$ cat config.mk
export PLATFORM = asap7
export DESIGN_NAME = serial_byte_collector
export DESIGN_NICKNAME = d
export VERILOG_FILES = /design/src/rtl/serial_byte_collector_pkg.sv /design/src/rtl/serial_byte_collector_fifo.sv /design/src/rtl/serial_byte_collector.sv
export SDC_FILE = /design/constraint.sdc
export NUM_CORES = 1
export LEC_CHECK = 0
export ABC_AREA = 1
export CAP_MARGIN = 15
export CORE_ASPECT_RATIO = 1.4
export CORE_MARGIN = 1
export CORE_UTILIZATION = 65
export CORNER = BC
export CTS_CLUSTER_DIAMETER = 5
export DETAILED_ROUTE_END_ITERATION = 6
export DONT_BUFFER_PORTS = 1
export PLACE_DENSITY = 0.81
export SLEW_MARGIN = 25
export SYNTH_ARGS = -nofsm -noshare
export SYNTH_HDL_FRONTEND = slang
export SYNTH_SLANG_ARGS = --single-unit
$ cat constraint.sdc
# times in ps, capacitances in fF
create_clock -name inv_serclk -period 390 [get_ports inv_serclk]
set_input_delay 19.5 -clock inv_serclk [delete_from_list [all_inputs] [get_ports inv_serclk]]
set_output_delay 19.5 -clock inv_serclk [all_outputs]
set_load 5 [all_outputs]
$ cat src/rtl/serial_byte_collector_pkg.sv
// Shared widths and defaults for the serial byte collector.
package serial_byte_collector_pkg;
   localparam int SER_BYTE_W     = 8;
   localparam int SER_BITCNT_W   = 3;
   localparam int SER_FIFO_DEPTH = 4;

   localparam logic [SER_BITCNT_W-1:0] SER_LAST_BIT = 3'd7;

   // The finished byte is what the upstream shift register will hold after this edge.
   function automatic logic [SER_BYTE_W-1:0] ser_assemble(
      input logic [SER_BYTE_W-1:0] sr,
      input logic                  bit_in
   );
      return {sr[SER_BYTE_W-2:0], bit_in};
   endfunction
endpackage

$ cat src/rtl/serial_byte_collector_fifo.sv
// Small synchronous FIFO; write and pop share one edge, registered level/full/empty.
// rd_data is combinational from the head entry and reads 0 while empty; writes while full need a coincident pop.
module sync_fifo_small #(
   parameter int DEPTH = 4,
   parameter int AW    = 2,
   parameter int W     = 8
) (
   input  logic         clk,
   input  logic         reset,
   input  logic         wr_en,
   input  logic [W-1:0] wr_data,
   input  logic         rd_en,
   output logic [W-1:0] rd_data,
   output logic         empty,
   output logic         full,
   output logic [AW:0]  level
);
   localparam logic [AW:0] LVL_FULL = (AW+1)'(DEPTH);

   logic [W-1:0]  r_mem [DEPTH];
   logic [AW-1:0] r_wr_ptr;
   logic [AW-1:0] r_rd_ptr;
   logic [AW:0]   r_level;
   logic          r_empty;
   logic          r_full;

   logic          w_pop;
   logic          w_wr;
   logic [AW:0]   w_level_nxt;

   assign w_pop = rd_en && !r_empty;
   assign w_wr  = wr_en && (!r_full || w_pop);

   always_comb begin
      w_level_nxt = r_level;
      if (w_wr && !w_pop)
         w_level_nxt = r_level + 1'b1;
      else if (!w_wr && w_pop)
         w_level_nxt = r_level - 1'b1;
   end

   always_ff @(posedge clk or posedge reset) begin
      if (reset) begin
         r_wr_ptr <= '0;
         r_rd_ptr <= '0;
         r_level  <= '0;
         r_empty  <= 1'b1;
         r_full   <= 1'b0;
      end else begin
         if (w_wr)
            r_wr_ptr <= r_wr_ptr + 1'b1;
         if (w_pop)
            r_rd_ptr <= r_rd_ptr + 1'b1;
         r_level <= w_level_nxt;
         r_empty <= (w_level_nxt == '0);
         r_full  <= (w_level_nxt == LVL_FULL);
      end
   end

   // Storage is deliberately left out of reset.
   always_ff @(posedge clk) begin
      if (w_wr)
         r_mem[r_wr_ptr] <= wr_data;
   end

   assign rd_data = r_empty ? '0 : r_mem[r_rd_ptr];
   assign empty   = r_empty;
   assign full    = r_full;
   assign level   = r_level;
endmodule

$ cat src/rtl/serial_byte_collector.sv
// Counts enabled bit slots and pushes each completed byte into a small FIFO, zero extra latency.
// A byte arriving while full is stored only if the host pops on that edge; otherwise it is dropped and overflow sticks.
module serial_byte_collector
   import serial_byte_collector_pkg::*;
#(
   parameter int DEPTH = SER_FIFO_DEPTH,
   parameter int AW    = $clog2(DEPTH)
) (
   input  logic                    inv_serclk,
   input  logic                    reset,
   input  logic                    enable,
   input  logic                    ser_in,
   input  logic [SER_BYTE_W-1:0]   sr_data,
   input  logic                    frame_clr,
   input  logic                    rd_en,
   output logic [SER_BYTE_W-1:0]   rd_data,
   output logic                    empty,
   output logic                    full,
   output logic [AW:0]             level,
   output logic                    overflow,
   input  logic                    ovf_clr,
   output logic [SER_BITCNT_W-1:0] bit_cnt
);
   logic [SER_BITCNT_W-1:0] r_bit_cnt;
   logic                    r_overflow;

   logic                    w_slot;
   logic                    w_byte_done;
   logic                    w_can_push;
   logic                    w_push;
   logic                    w_drop;
   logic [SER_BYTE_W-1:0]   w_byte;
   logic                    w_unused_sr_msb;

   // frame_clr claims the slot, so a coincident enable is not a counted bit.
   assign w_slot          = enable && !frame_clr;
   assign w_byte_done     = w_slot && (r_bit_cnt == SER_LAST_BIT);
   assign w_byte          = ser_assemble(sr_data, ser_in);
   assign w_unused_sr_msb = sr_data[SER_BYTE_W-1];
   assign w_can_push      = !full || rd_en;
   assign w_push          = w_byte_done && w_can_push;
   assign w_drop          = w_byte_done && !w_can_push;

   always_ff @(posedge inv_serclk or posedge reset) begin
      if (reset) begin
         r_bit_cnt  <= '0;
         r_overflow <= 1'b0;
      end else begin
         if (frame_clr)
            r_bit_cnt <= '0;
         else if (enable)
            r_bit_cnt <= r_bit_cnt + 1'b1;
         if (w_drop)
            r_overflow <= 1'b1;
         else if (ovf_clr)
            r_overflow <= 1'b0;
      end
   end

   sync_fifo_small #(
      .DEPTH (DEPTH),
      .AW    (AW),
      .W     (SER_BYTE_W)
   ) u_fifo (
      .clk     (inv_serclk),
      .reset   (reset),
      .wr_en   (w_push),
      .wr_data (w_byte),
      .rd_en   (rd_en),
      .rd_data (rd_data),
      .empty   (empty),
      .full    (full),
      .level   (level)
   );

   assign bit_cnt  = r_bit_cnt;
   assign overflow = r_overflow;
endmodule

## Word-level counts from Yosys, hierarchy flattened

Memory sizes are Yosys's and may differ from the RTL's.
Index checks and enable logic that the tools add are counted.

| cells by class | value |
|---|---|
| $add $sub $neg | 5 |
| multipliers | 0 |
| div/mod/pow operators | 0 |
| $lt $le $gt $ge | 0 |
| eq/ne operators | 2 |
| shifts and indexed selects | 0 |
| muxes and demuxes | 9 |
| bitwise logic cells | 0 |
| reductions and logical operators | 19 |

Operator list:

| operator | count |
|---|---|
| $mux 3 | 4 |
| $logic_and 1x1->1 | 8 |
| $mux 8 | 1 |
| $add 3x1->3 const B | 2 |
| $eq 3x3->1 const B | 2 |
| $logic_not 1->1 | 6 |
| $add 2x1->2 const B | 2 |
| $mux 1 | 4 |
| $reduce_bool 2->1 | 2 |
| $logic_not 3->1 | 1 |
| $sub 3x1->3 const B | 1 |
| $logic_or 1x1->1 | 2 |

| storage, ports and cells | value |
|---|---|
| bits in registers | 13 |
| bits in latches | 0 |
| RAM bits | 32 |
| ROM bits | 0 |
| input port bits | 15 |
| output and inout port bits | 17 |
| logic and storage cells | 43 |
| memories kept | 1 |

Memories:

| name | depth | bits a word | rd ports | clocked after Yosys merged registers in | write ports | RTL line | source |
|---|---|---|---|---|---|---|---|
| u_fifo.r_mem | 4 | 8 | 1 | 0 | 1 | serial_byte_collector_fifo.sv:20 | `logic [W-1:0] r_mem [DEPTH];` |

## Longest topological paths before layout

Gate-level depths: netlist of run 1.

| logic depth | value |
|---|---|
| word-level depth | 10 |
| gate-level depth with buffers | 9 |
| mapped depth without buffers | 9 |

## Modules after synthesis

A second synthesis of run 1 with hierarchy kept.

| second synthesis, totals | value |
|---|---|
| cells, all modules | 278 |
| area, all modules | 35.706 um2 |

By module, submodules not included:

| module | instances | cells an instance | area an instance (um2) | seq. area each (um2) |
|---|---|---|---|---|
| sync_fifo_small | 1 | 249 | 31.974 | 12.743 |
| serial_byte_collector | 1 | 29 | 3.732 | 1.516 |

## Least setup slack after synthesis of run 1

Ideal clock, no wire load.

| path | value |
|---|---|
| path type | register -> register |
| start | register r_bit_cnt[0], in the netlist bit_cnt[0] |
| end | memory u_fifo.r_mem[2][7] |
| library setup time | 7.0 ps |
| arrival | 176.4 ps |
| required time | 383.0 ps |
| slack | 206.5 ps |
| stages on the path, launching flop included | 9 |
| buffers on the path | 2 |
| period minus slack after synthesis | 183.5 ps |
| cell sequence | DFFASRHQNx1 -> NOR3x1 -> NAND2x2 -> NOR2x2 -> AND3x1 -> BUFx6f -> BUFx12f -> NOR2x1 -> AO21x2 |

| between the ends | value |
|---|---|
| word-level cells in the longest chain between the ends | 6 |

RTL lines:

| item | RTL line | source |
|---|---|---|
| start, declared | serial_byte_collector.sv:24 | `logic [SER_BITCNT_W-1:0] r_bit_cnt;` |
| start signal, assigned | serial_byte_collector.sv:52 | `r_bit_cnt <= r_bit_cnt + 1'b1;` |
| $eq 3x3->1 | serial_byte_collector.sv:37 | `assign w_byte_done = w_slot && (r_bit_cnt == SER_LAST_BIT);` |
| $logic_and 1x1->1 | serial_byte_collector.sv:37 |  |
| $logic_and 1x1->1 | serial_byte_collector.sv:41 | `assign w_push = w_byte_done && w_can_push;` |
| $logic_and 1x1->1 | serial_byte_collector_fifo.sv:32 | `assign w_wr = wr_en && (!r_full \|\| w_pop);` |
| $mux 1 | serial_byte_collector_fifo.sv:62 | `if (w_wr)` |
| $mux 1 (not written as such) | serial_byte_collector_fifo.sv:63 | `r_mem[r_wr_ptr] <= wr_data;` |
| end, declared | serial_byte_collector_fifo.sv:20 |  |

No other way between the ends.

## Final worst setup path of run 1

| path | value |
|---|---|
| start | register u_fifo.r_rd_ptr[1] |
| end | output rd_data[4] |

| between the ends | value |
|---|---|
| word-level cells in the longest chain between the ends | 2 |

RTL lines:

| item | RTL line | source |
|---|---|---|
| start, declared | serial_byte_collector_fifo.sv:22 | `logic [AW-1:0] r_rd_ptr;` |
| start signal, assigned | serial_byte_collector_fifo.sv:53 | `r_rd_ptr <= r_rd_ptr + 1'b1;` |
| $mem_v2 4x8 | -- |  |
| $mux 8 | serial_byte_collector_fifo.sv:66 | `assign rd_data = r_empty ? '0 : r_mem[r_rd_ptr];` |
| end, declared | serial_byte_collector.sv:16 | `output logic [SER_BYTE_W-1:0] rd_data,` |

No other way between the ends.

==> metrics.log, run 1 <==
INFO  metric post_cts_resized = 0
INFO  metric fin_crit_sh = between 70 and 80%
INFO  metric post_synthesis_register_bit_count = 45
INFO  metric drt_pass1_iterations = 2
INFO  metric final_net_count = approximately 300
INFO  metric pwr_density_cell = 16400 nW/um^2
INFO  metric die_y = about 10 um
INFO  metric clkTransAtPathRegs = 31 ps
INFO  metric drv_slew = 0
INFO  metric cts.root.buffer_cell = BUFx2
INFO  metric layout-area-overhead-vs-synth = 11.4%
INFO  metric mappedNetlistArea = about 32 sq um
INFO  metric fin_hold_ws = roughly 2.4 ps
INFO  metric cts_inserted_buffers = 5
INFO  metric detailedPlace.worstSlack = between 150 and 200 ps
INFO  metric worst_slew_pin_slew = approximately 110 ps
INFO  metric cap_violations = 0
INFO  metric wire_length_of_the_first_global_routing_pass = around 870 um
INFO  metric gp_congestion = ~0.55
INFO  metric first_global_vias = between 1.5k and 2k
INFO  metric timing.max_slew.rel_slack = 64.1%
INFO  metric worstSetupStartpointType = flop
INFO  metric routedWlPerCell = 1.54 um
INFO  metric htreeDepth = 2
INFO  metric post_route_cells_drive_above_1_share = between 20 and 25%
INFO  metric route.detailed.vias_per_inst = 5.98
INFO  metric globalRouteOverflowTotal = 0
INFO  metric synth_cell_type_count = 25
INFO  metric layout_min_cycle_time = roughly 280 ps
INFO  metric clock_tree_from_tritoncts = built
INFO  metric ports_placed_on_the_boundary = 32
INFO  metric initialDrtViolationCount = 38
INFO  metric groute.usage.overall = approximately 8.3%
INFO  metric hold_violations = 0
INFO  metric timing.setup.tns = 0 ps
INFO  metric drtAntennaViolNets = 0
INFO  metric grt_start_max_net_pins = 19
INFO  metric maximum_count_of_clock_buffers_along_a_single_path = 2
INFO  metric synth-seq-area-share = between 40 and 50%
INFO  metric critical_path_required = 371 ps
INFO  metric numClockSinks = 45
INFO  metric die-area = just over 80 sq um
INFO  metric max_clock_freq = ~3600 MHz
INFO  metric core = a little under 50 sq um
INFO  metric place.detailed.hpwl = ~350 um
INFO  metric status = completed
INFO  metric vdd_drop_max = around 0.0033 V
INFO  metric worstSetupPathType = reg2out
INFO  metric die_width = approximately 8 um
INFO  metric timing.hold.worst.class = in2reg
INFO  metric unrepaired_setup_endpoints_after_global_routing = no
INFO  metric placement_rows = 30
INFO  metric antennaDiodeCount = 0
INFO  metric cp.arrival = approximately 260 ps
INFO  metric leakagePower = ~20 nW
INFO  metric worstSetupEndpointType = output port
INFO  metric starting_density_of_the_core = 67.3%
INFO  metric detail_route.drc_violations = 0
INFO  metric postRouteWirelength = 525 um
INFO  metric clkLatencyLatePin = between 40 and 50 ps
INFO  metric yosys_warnings = 1
INFO  metric max_fo_critical_path = 18
INFO  metric postSynthCellCount = approximately 240
INFO  metric skew = 3.87 ps
INFO  metric syn_avg_cell_area = between 0.1 and 0.15 sq um
INFO  metric place.port_buffers = 0
INFO  metric routed-via-count = ~2.0k
INFO  metric setup_slack = around 110 ps
INFO  metric finalSetupViolCount = 0
-- cell type report --
class                   count  area (sq um)
well taps                  60          1.75
fillers                   282          12.0
clock inverters             2         0.175
repair buffers             37          2.70
tie cells                  13         0.569
multi-input cells         154          15.1
clock buffers               6         0.481
inverters                  24          1.08
flip-flops and latches     45          14.3
-- repair_timing --
item / CTS / global route
endpoints found under the setup margin: 0 / 0
setup buffers: 0 / 0
hold buffers: 37 / 0
endpoints found under the hold margin: 50 / 0
-- cell usage after synthesis --
master / number / share of area, %
BUFx6f: 4 / 1.8
AND2x2: 1 / 0.27
OR3x1: 1 / 0.27
NAND2x2: 1 / 0.45
DFFASRHQNx1: 13 / 15
NOR2x2: 3 / 1.4
AO32x1: 1 / 0.36
XOR2x2: 6 / 3.0
AO21x2: 6 / 1.9
OA21x2: 3 / 0.95
AND3x1: 6 / 1.6
NOR3x1: 3 / 1.5
BUFx12f: 4 / 3.2
NAND3x1: 1 / 0.50
INVx2: 2 / 0.36
OAI21x1: 5 / 1.8
AND2x4: 1 / 0.45
TIEHIx1: 1 / 0.14
AO21x1: 60 / 16
NAND2x1: 9 / 2.4
INVx1: 22 / 3.0
NOR2x1: 37 / 10
DFFHQNx1: 32 / 29
AOI21x1: 10 / 3.6
BUFx2: 4 / 0.90
-- state kept, by name, summed over array words and instances, names as in the netlist --
name	count
u_fifo.empty	1
u_fifo.r_rd_ptr	2
bit_cnt	3
u_fifo.full	1
u_fifo.r_wr_ptr	2
u_fifo.r_mem	32
u_fifo.level	3
overflow	1
-- final timing paths --
kind | from | end | slack [ps] | depth (start not counted)
min reg2reg | u_fifo.r_mem[3][0] | u_fifo.r_mem[3][0] | 50 | 2
max reg2reg | bit_cnt[0] | u_fifo.r_mem[1][6] | 163 | 7
max in group asynchronous | reset | u_fifo.r_rd_ptr[0] | 357 | 5
min in group asynchronous | reset | u_fifo.empty | 9 | 5
max | u_fifo.r_rd_ptr[1] | rd_data[4] | 114 | 4
min | enable | bit_cnt[2] | 2 | 3
-- cells by family (layout without fill, tap and decap cells) --
kind of cell | Yosys count | count (layout) | synth area share [%]
flops | 45 | 45 | 44.0
compound gates | 85 | 85 | 24.8
simple gates | 63 | 63 | 18.8
buf+inv | 36 | 69 | 9.27
other cells | 1 | 13 | 0.135
xor+xnor | 6 | 6 | 2.97
-- worst max-delay path: stages, from the launching register on --
cell	delay, ps
DFFASRHQNx1	86
INVx1	59
AO21x1	29
AO21x1	17
AOI21x1	20
-- where the power goes --
part | switching (mW) | leakage [nW] | total, mW | internal (mW)
Clock | 0.0600 | 0.435 | 0.0875 | 0.0275
Combinational | 0.161 | 13.8 | 0.271 | 0.110
Sequential | 0.0360 | 5.42 | 0.232 | 0.196
-- routing by layer --
| layer | vias to the layer above | part of all wire, % | wire [um] | track usage, % |
|---|---|---|---|---|
| M6 | 0 | 0 | 0 | 0 |
| M1 | 843 | - | - | - |
| M5 | 0 | 2.7 | 14 | 2.44 |
| M2 | 1076 | 34 | 177 | 16.5 |
| M4 | 13 | 9.3 | 49 | 3.42 |
| M3 | 106 | 54 | 283 | 18.1 |
| M7 | - | 0 | 0 | 0 |
-- layout by cell type (no fill, tap or decap), drive strengths merged --
cell | synthesis | layout
NAND3 | 1 | 1
AO32 | 1 | 1
XOR2 | 6 | 6
OA21 | 3 | 3
AOI21 | 10 | 10
AND2 | 2 | 2
DFFHQN | 32 | 32
NAND2 | 10 | 10
NOR3 | 3 | 3
AO21 | 66 | 66
AND3 | 6 | 6
BUF | 12 | 43
TIEHI | 1 | 13
DFFASRHQN | 13 | 13
OR3 | 1 | 1
OAI21 | 5 | 5
INV | 24 | 26
NOR2 | 40 | 40
-- through the flow --
stage	std cells	util (%)	area, sq um	power [mW]
after CTS	341	75.0	36.1	0.592
after global routing	341	75.0	36.1	0.608
after global placement	296	68.1	32.7	0.499
final	341	75.0	36.1	0.591
after detailed placement	296	68.1	32.7	0.500
after floorplan	248	-	32.9	0.486
Note: power is estimated with default switching activity, not from simulation.
==> run 2: changes to the inputs <==
ABC_AREA = 0   (was 1)
CORE_UTILIZATION = 56   (was 65)
PLACE_DENSITY = 0.74   (was 0.81)
clock period = 230 ps   (was 390 ps; I/O delays follow)
==> run 2 against run 1 <==
Net effect:
- global-route usage fell by 0.88 points
- flip-flop and latch count unchanged
- core utilization decreased by 8.1 points
- sequential share of layout area fell by 2.3 points
- sequential power grew 50%
- critical path depth grew 3
- design area increased by 6.1%
- first-iteration DRC count fell by 13%
- largest cell class unchanged
- critical endpoint is now u_fifo.r_mem[2][1]
- setup slack lost 87 ps
- highest routed layer unchanged
- power up 59%
==> metrics.log, run 2 <==
INFO  metric fin_crit_sh = 88.3%
INFO  metric placedCellCount = 316 (+6.8%)
INFO  metric synth_common_cells = NOR2x1, DFFHQNx1, AO21x1, INVx1, NAND2x1
INFO  metric die_y = 11.1 um (+7.2%)
INFO  metric unrepaired_setup_endpoints_after_global_routing = no
INFO  metric detail_route.drc_violations = 0 (unchanged)
INFO  metric synth_top_flop_cell = DFFHQNx1
INFO  metric grt_start_max_net_pins = 25 (+6)
INFO  metric largest_register_ff_count = 32 (unchanged)
INFO  metric cap_violations = 0 (unchanged)
INFO  metric route.detailed.vias_per_inst = 5.82 (-2.6%)
INFO  metric hold_violations = 0 (unchanged)
INFO  metric final_common_cell = BUFx2
INFO  metric max_clock_freq = between 4000 and 5000 MHz
INFO  metric timing.setup.tns = 0 ps (unchanged)
INFO  metric initialDrtViolationCount = 33 (-13%)
INFO  metric wire_length_of_the_first_global_routing_pass = 885 um (+1.8%)
INFO  metric status = completed
INFO  metric groute.usage.overall = 7.46% (-0.88 points)
INFO  metric post_synthesis_register_bit_count = 45 (unchanged)
INFO  metric worstSetupPathType = reg2reg
INFO  metric core = 57.3 sq um (+19%)
INFO  metric worstSetupStartpointType = flop
INFO  metric critical_path_required = 270 ps (-100 ps)
INFO  metric timing.hold.worst.class = in2reg
INFO  metric die_width = 8.50 um (+6.7%)
INFO  metric pwr_density_cell = 24600 nW/um^2 (+50%)
INFO  metric layout_min_cycle_time = around 200 ps
INFO  metric final_net_count = 321 (+8.8%)
INFO  metric drv_slew = 0 (unchanged)
INFO  metric synth_top_area_share = 28.2% (-0.62 points)
INFO  metric ports_placed_on_the_boundary = 32 (unchanged)
INFO  metric routed-via-count = 2171 (+6.5%)
INFO  metric drtAntennaViolNets = 0 (unchanged)
INFO  metric placement_rows = 33 (+10%)
INFO  metric maximum_count_of_clock_buffers_along_a_single_path = 2 (unchanged)
INFO  metric yosys_warnings = 1 (unchanged)
INFO  metric numClockSinks = 45 (unchanged)
INFO  metric place.port_buffers = 0 (unchanged)
INFO  metric clkTransAtPathRegs = 30 ps (about the same)
INFO  metric seqCellArea = 14.3 sq um (unchanged)
INFO  metric postSynthCellCount = 245 (+3.8%)
INFO  metric worst_slew_pin_slew = 54.5 ps (-60.4 ps)
INFO  metric clock_tree_from_tritoncts = built
INFO  metric mappedNetlistArea = 33.1 sq um (+2.2%)
INFO  metric synth_area_leader_cell = DFFHQNx1
INFO  metric timing.max_slew.rel_slack = 83.0% (+19 points)
INFO  metric max_fo_critical_path = 16 (-2)
INFO  metric synth-seq-area-share = 43.1% (-0.95 points)
INFO  metric cts.root.buffer_cell = BUFx2
INFO  metric layout-area-overhead-vs-synth = 15.7%
INFO  metric area_used_by_multi_input_combinational_logic = 15.1 sq um (about the same)
INFO  metric drt_pass1_iterations = 3 (+1)
INFO  metric vdd_drop_max = 0.00692 V (+110%)
INFO  metric globalRouteOverflowTotal = 0 (unchanged)
INFO  metric fill_cells = 331 (+17%)
INFO  metric proportion_of_synthesized_flip_flops_having_asynchronous_set_or_reset = 28.9% (unchanged)
INFO  metric clkLatencyLatePin = 41 ps (about the same)
INFO  metric postRouteWirelength = 527 um (+0.38%)
INFO  metric finalCoreUtilization = 66.9% (-8.1 points)
INFO  metric leakagePower = 22.5 nW (+14%)
INFO  metric post_cts_resized = 0 (unchanged)
INFO  metric skew = 4.85 ps (+0.982 ps)
INFO  metric regMostFlops = u_fifo.r_mem
INFO  metric gp_congestion = 0.530 (-3.4%)
INFO  metric post_route_cells_drive_above_1_share = 37.5% (+13 points)
INFO  metric routedWlPerCell = 1.41 um (-8.2%)
INFO  metric antennaDiodeCount = 0 (unchanged)
INFO  metric htreeDepth = 2 (unchanged)
INFO  metric first_global_vias = 2101 (+5.3%)
INFO  metric finalSetupViolCount = 0 (unchanged)
INFO  metric cp.arrival = 243 ps (-13 ps)
INFO  metric count_leader_synth = NOR2x1
INFO  metric cts_inserted_buffers = 5 (unchanged)
INFO  metric ys_top_cells_by_area = DFFHQNx1, DFFASRHQNx1, NOR2x1
INFO  metric place.detailed.hpwl = 353 um (+2.2%)
INFO  metric final_cell_mix = BUFx2, NOR2x1, DFFHQNx1
INFO  metric die-area = 94.3 sq um (+14%)
INFO  metric worstSetupEndpointType = flop
INFO  metric starting_density_of_the_core = 57.8% (-9.5 points)
INFO  metric layout.cells.non_filler = 373 (+9.4%)
INFO  metric syn_avg_cell_area = 0.135 sq um (-1.6%)
INFO  metric synth_cell_type_count = 29 (+16%)
run 2: timing repair:
item | 4_1_cts | 5_1_grt
setup buffers | 0 | 0
endpoints found under the hold margin | 54 | 0
hold buffers | 49 | 0
run 2: area by class of cell:
type                       instances  area share [%]
clock buffer                       8            1.79
inverter                          32            3.77
multi-input combinational        151            39.3
sequential                        45            37.2
tap                               66            5.02
tie                               13            1.48
timing repair buffer              58            11.4
run 2: path summary, 6_finish.rpt:
path / startpoint / slack, ps / endpoint / cells after the start
worst max-delay path: bit_cnt[0] / 27 / u_fifo.r_mem[2][1] / 7
worst min-delay path: frame_clr / 3 / bit_cnt[1] / 4
worst max register to register: bit_cnt[0] / 27 / u_fifo.r_mem[2][1] / 7
worst min register to register: u_fifo.r_mem[3][5] / 50 / u_fifo.r_mem[3][5] / 2
max in group asynchronous: reset / 191 / u_fifo.empty / 5
min in group asynchronous: reset / 9 / bit_cnt[1] / 5
run 2: kinds of logic (layout without fill, tap and decap cells):
family | Yosys count | in the layout | synth area share [%]
compound gates | 64 | 64 | 19.2
buf+inv | 48 | 98 | 11.3
xor+xnor | 8 | 8 | 3.87
simple gates | 79 | 79 | 22.5
other cells | 1 | 13 | 0.132
flops | 45 | 45 | 43.1
run 2: routing by layer:
metal  GRT usage [%]  routed length (um)
M7                 0                   0
M5              2.31                  14
M3              15.9                 266
M6                 0                   0
M4              3.30                  45
M2              14.8                 202
run 2: metrics by stage:
stage               setup slack (ps)  hold slack [ps]  cell area [sq um]  power (mW)
floorplan                       44.3             14.5               33.6       0.757
CTS                             27.6             1.35               38.3       0.949
detailed placement              38.5             7.46               34.1       0.785
global route                    19.8             1.45               38.3       0.971
global placement                39.5             7.42               34.1       0.784
finish                          26.9             3.15               38.3       0.941
run 2: power breakdown:
group | internal [mW] | switching (mW) | leakage (nW)
Clock | 0.0600 | 0.0909 | 0.457
Combinational | 0.194 | 0.248 | 16.6
Sequential | 0.316 | 0.0323 | 5.40
Total | 0.570 | 0.371 | 22.5
run 2: critical path, stage by stage, from the launching register on:
cell and delay [ps]:
DFFASRHQNx1 57, INVx2 23, AND5x2 34, AND3x1 19
BUFx3 26, NOR2x1 11, AO21x1 16, BUFx2 13
==> run 3: changes to the inputs <==
ABC_AREA = unset   (was 0)
CTS_BUF_LIST = BUFx8_ASAP7_75t_R BUFx16f_ASAP7_75t_R   (was unset)
SLEW_MARGIN = 30   (was 25)
==> run 3 against run 2 <==
Net effect:
- wire length fell by 0.57%
- power rose by 6.5%
- combinational power fell by 0.9%
- count of clock-buffer cells in the layout fell by 2
- clock skew fell by 2.5 ps
- core utilization fell by 0.48 points
- via count fell by 2.6%
- sequential share of layout area rose by 0.27 points
==> metrics.log, run 3 (synthesis gave the netlist of run 2 again) <==
INFO  metric finalCoreUtilization = 66.4% (-0.48 points)
INFO  metric route.m3.wl = 267 um (+0.38%)
INFO  metric finalSetupViolCount = 0 (unchanged)
INFO  metric timing.hold.worst.class = in2reg
INFO  metric largest_register_ff_count = 32 (unchanged)
INFO  metric postRouteWirelength = 524 um (-0.57%)
INFO  metric initialDrtViolationCount = 25 (-24%)
INFO  metric core = 57.3 sq um (unchanged)
INFO  metric fin_hold_ws = 1.70 ps (-1.45 ps)
INFO  metric drtAntennaViolNets = 0 (unchanged)
INFO  metric gp_congestion = 0.530 (unchanged)
INFO  metric worstSetupEndpointType = flop
INFO  metric maximum_count_of_clock_buffers_along_a_single_path = 2 (unchanged)
INFO  metric detail_route.drc_violations = 0 (unchanged)
INFO  metric drv_slew = 0 (unchanged)
INFO  metric groute.usage.overall = 7.50% (+0.039 points)
INFO  metric placement_rows = 33 (unchanged)
INFO  metric leakagePower = 22.5 nW (+0.23%)
INFO  metric cts.root.buffer_cell = BUFx8
INFO  metric placedCellCount = 316 (unchanged)
INFO  metric cts-hold-fix-buffers = 39 (-20%)
INFO  metric cp.arrival = 236 ps (-8 ps)
INFO  metric fin_crit_sh = 88.5% (+0.22 points)
INFO  metric place.port_buffers = 0 (unchanged)
INFO  metric final_common_cell = BUFx2
INFO  metric pwr_density_cell = 26400 nW/um^2 (+7.3%)
INFO  metric post_cts_resized = 0 (unchanged)
INFO  metric detailroute.wirelength.m4 = 48 um (+6.7%)
INFO  metric starting_density_of_the_core = 57.8% (unchanged)
INFO  metric cap_violations = 0 (unchanged)
INFO  metric clkLatencyLatePin = 37 ps (-4 ps)
INFO  metric grt_start_max_net_pins = 25 (unchanged)
INFO  metric cts_setup_buffers = 0 (unchanged)
INFO  metric hold_violations = 0 (unchanged)
INFO  metric die_y = 11.1 um (unchanged)
INFO  metric routedWlPerCell = 1.44 um (+2.2%)
INFO  metric critical_path_required = 262 ps (-8 ps)
INFO  metric final_net_count = 311 (-3.1%)
INFO  metric post_route_cells_drive_above_1_share = 34.7% (-2.8 points)
INFO  metric globalRouteOverflowTotal = 0 (unchanged)
INFO  metric regMostFlops = u_fifo.r_mem
INFO  metric final_cell_mix = BUFx2, NOR2x1, INVx1, DFFHQNx1, AO21x1
INFO  metric wire_length_of_the_first_global_routing_pass = 882 um (-0.34%)
INFO  metric wl_m2 = 195 um (-3.5%)
INFO  metric drt_pass1_iterations = 2 (-1)
INFO  metric htreeDepth = 2 (unchanged)
INFO  metric die_width = 8.50 um (unchanged)
INFO  metric worstSetupPathType = reg2reg
INFO  metric timing.setup.tns = 0 ps (unchanged)
INFO  metric status = completed
INFO  metric place.detailed.hpwl = 353 um (unchanged)
INFO  metric antennaDiodeCount = 0 (unchanged)
INFO  metric layout_min_cycle_time = 204 ps (+0.518 ps)
INFO  metric max_fo_critical_path = 16 (unchanged)
INFO  metric fill_cells = 328 (-0.91%)
INFO  metric skew = 2.37 ps (-2.49 ps)
INFO  metric worst_slew_pin_slew = 54.9 ps (+0.312 ps)
INFO  metric first_global_vias = 2083 (-0.86%)
INFO  metric clkTransAtPathRegs = 13 ps (-17 ps)
INFO  metric routed-via-count = 2114 (-2.6%)
INFO  metric layout.cells.non_filler = 363 (-2.7%)
INFO  metric layout-area-overhead-vs-synth = 14.9%
INFO  metric worstSetupStartpointType = flop
INFO  metric totalPowerFinal = 1.00 mW (+6.5%)
INFO  metric unrepaired_setup_endpoints_after_global_routing = no
INFO  metric max_clock_freq = 4910 MHz (-0.25%)
INFO  metric numClockSinks = 45 (unchanged)
INFO  metric clock_tree_from_tritoncts = built
INFO  metric vdd_drop_max = 0.00690 V (-0.21%)
INFO  metric worst_path_max_delay_cell = DFFASRHQNx1
INFO  metric cp_cell_sequence = INVx2 -> AND5x2 -> AND3x1 -> BUFx3 -> NOR2x1 -> AO21x1 -> BUFx2
INFO  metric timing.max_slew.rel_slack = 82.9% (-0.098 points)
INFO  metric ports_placed_on_the_boundary = 32 (unchanged)
INFO  metric critical-path-max-stage-delay = 53 ps (-4 ps)
INFO  metric cts_inserted_buffers = 5 (unchanged)
INFO  metric die-area = 94.3 sq um (unchanged)
INFO  metric route.detailed.vias_per_inst = 5.82 (about the same)
==> run 3: cell count changes in the layout (fill, tap and decap cells not counted) <==
cell and change:
BUFx2 -17, BUFx8 +5, INVx1 +2
==> run 3: where the power goes <==
group          switching (mW)  total [mW]  leakage [nW]  internal [mW]
clock                  0.0943       0.214         0.946          0.120
sequential             0.0325       0.351          5.40          0.318
combinational           0.247       0.438          16.2          0.191
==> run 3: worst paths after layout <==
check                      slack, ps  cells after the start                from                 end
max                               26                      7          bit_cnt[0]  u_fifo.r_mem[2][1]
min                                2                      3              enable  u_fifo.r_wr_ptr[1]
max in group asynchronous        199                      5               reset  u_fifo.r_rd_ptr[0]
min reg2reg                       50                      2  u_fifo.r_mem[2][3]  u_fifo.r_mem[2][3]
max reg2reg                       26                      7          bit_cnt[0]  u_fifo.r_mem[2][1]
min in group asynchronous          7                      5               reset        u_fifo.empty
==> run 3: per-layer routing <==
metal | share of wire (%) | up-vias | track usage [%]
M1 | - | 887 | -
M2 | 37 | 1113 | 14.5
M3 | 51 | 96 | 16.1
M4 | 9.2 | 18 | 3.39
M5 | 2.5 | 0 | 2.44
M6 | 0 | 0 | 0
M7 | 0 | - | 0
==> run 3: critical path: cells and delay by family, from the launching register on <==
kind | cells | cell delay (ps)
and+or+nand+nor | 3 | 64
AOI/OAI and AO/OA | 1 | 16
buffers and inverters | 3 | 62
DFF | 1 | 53
==> run 3: cell type report <==
cell class / instances / area [sq um] / share of cell area, %
inverters: 32 / 1.44 / 3.79
clock inverters: 2 / 0.0875 / 0.230
multi-input cells: 151 / 15.1 / 39.6
tie cells: 13 / 0.569 / 1.49
clock buffers: 6 / 1.05 / 2.76
repair buffers: 48 / 3.63 / 9.54
well taps: 66 / 1.92 / 5.06
flip-flops and latches: 45 / 14.3 / 37.5
==> run 3: through the flow <==
stage / setup slack [ps] / instance area, sq um
final: 26.4 / 38.0
after global routing: 19.6 / 38.0
after CTS: 27.5 / 38.0
after detailed placement: 38.5 / 34.1
after global placement: 39.5 / 34.1
after floorplan: 44.3 / 33.6
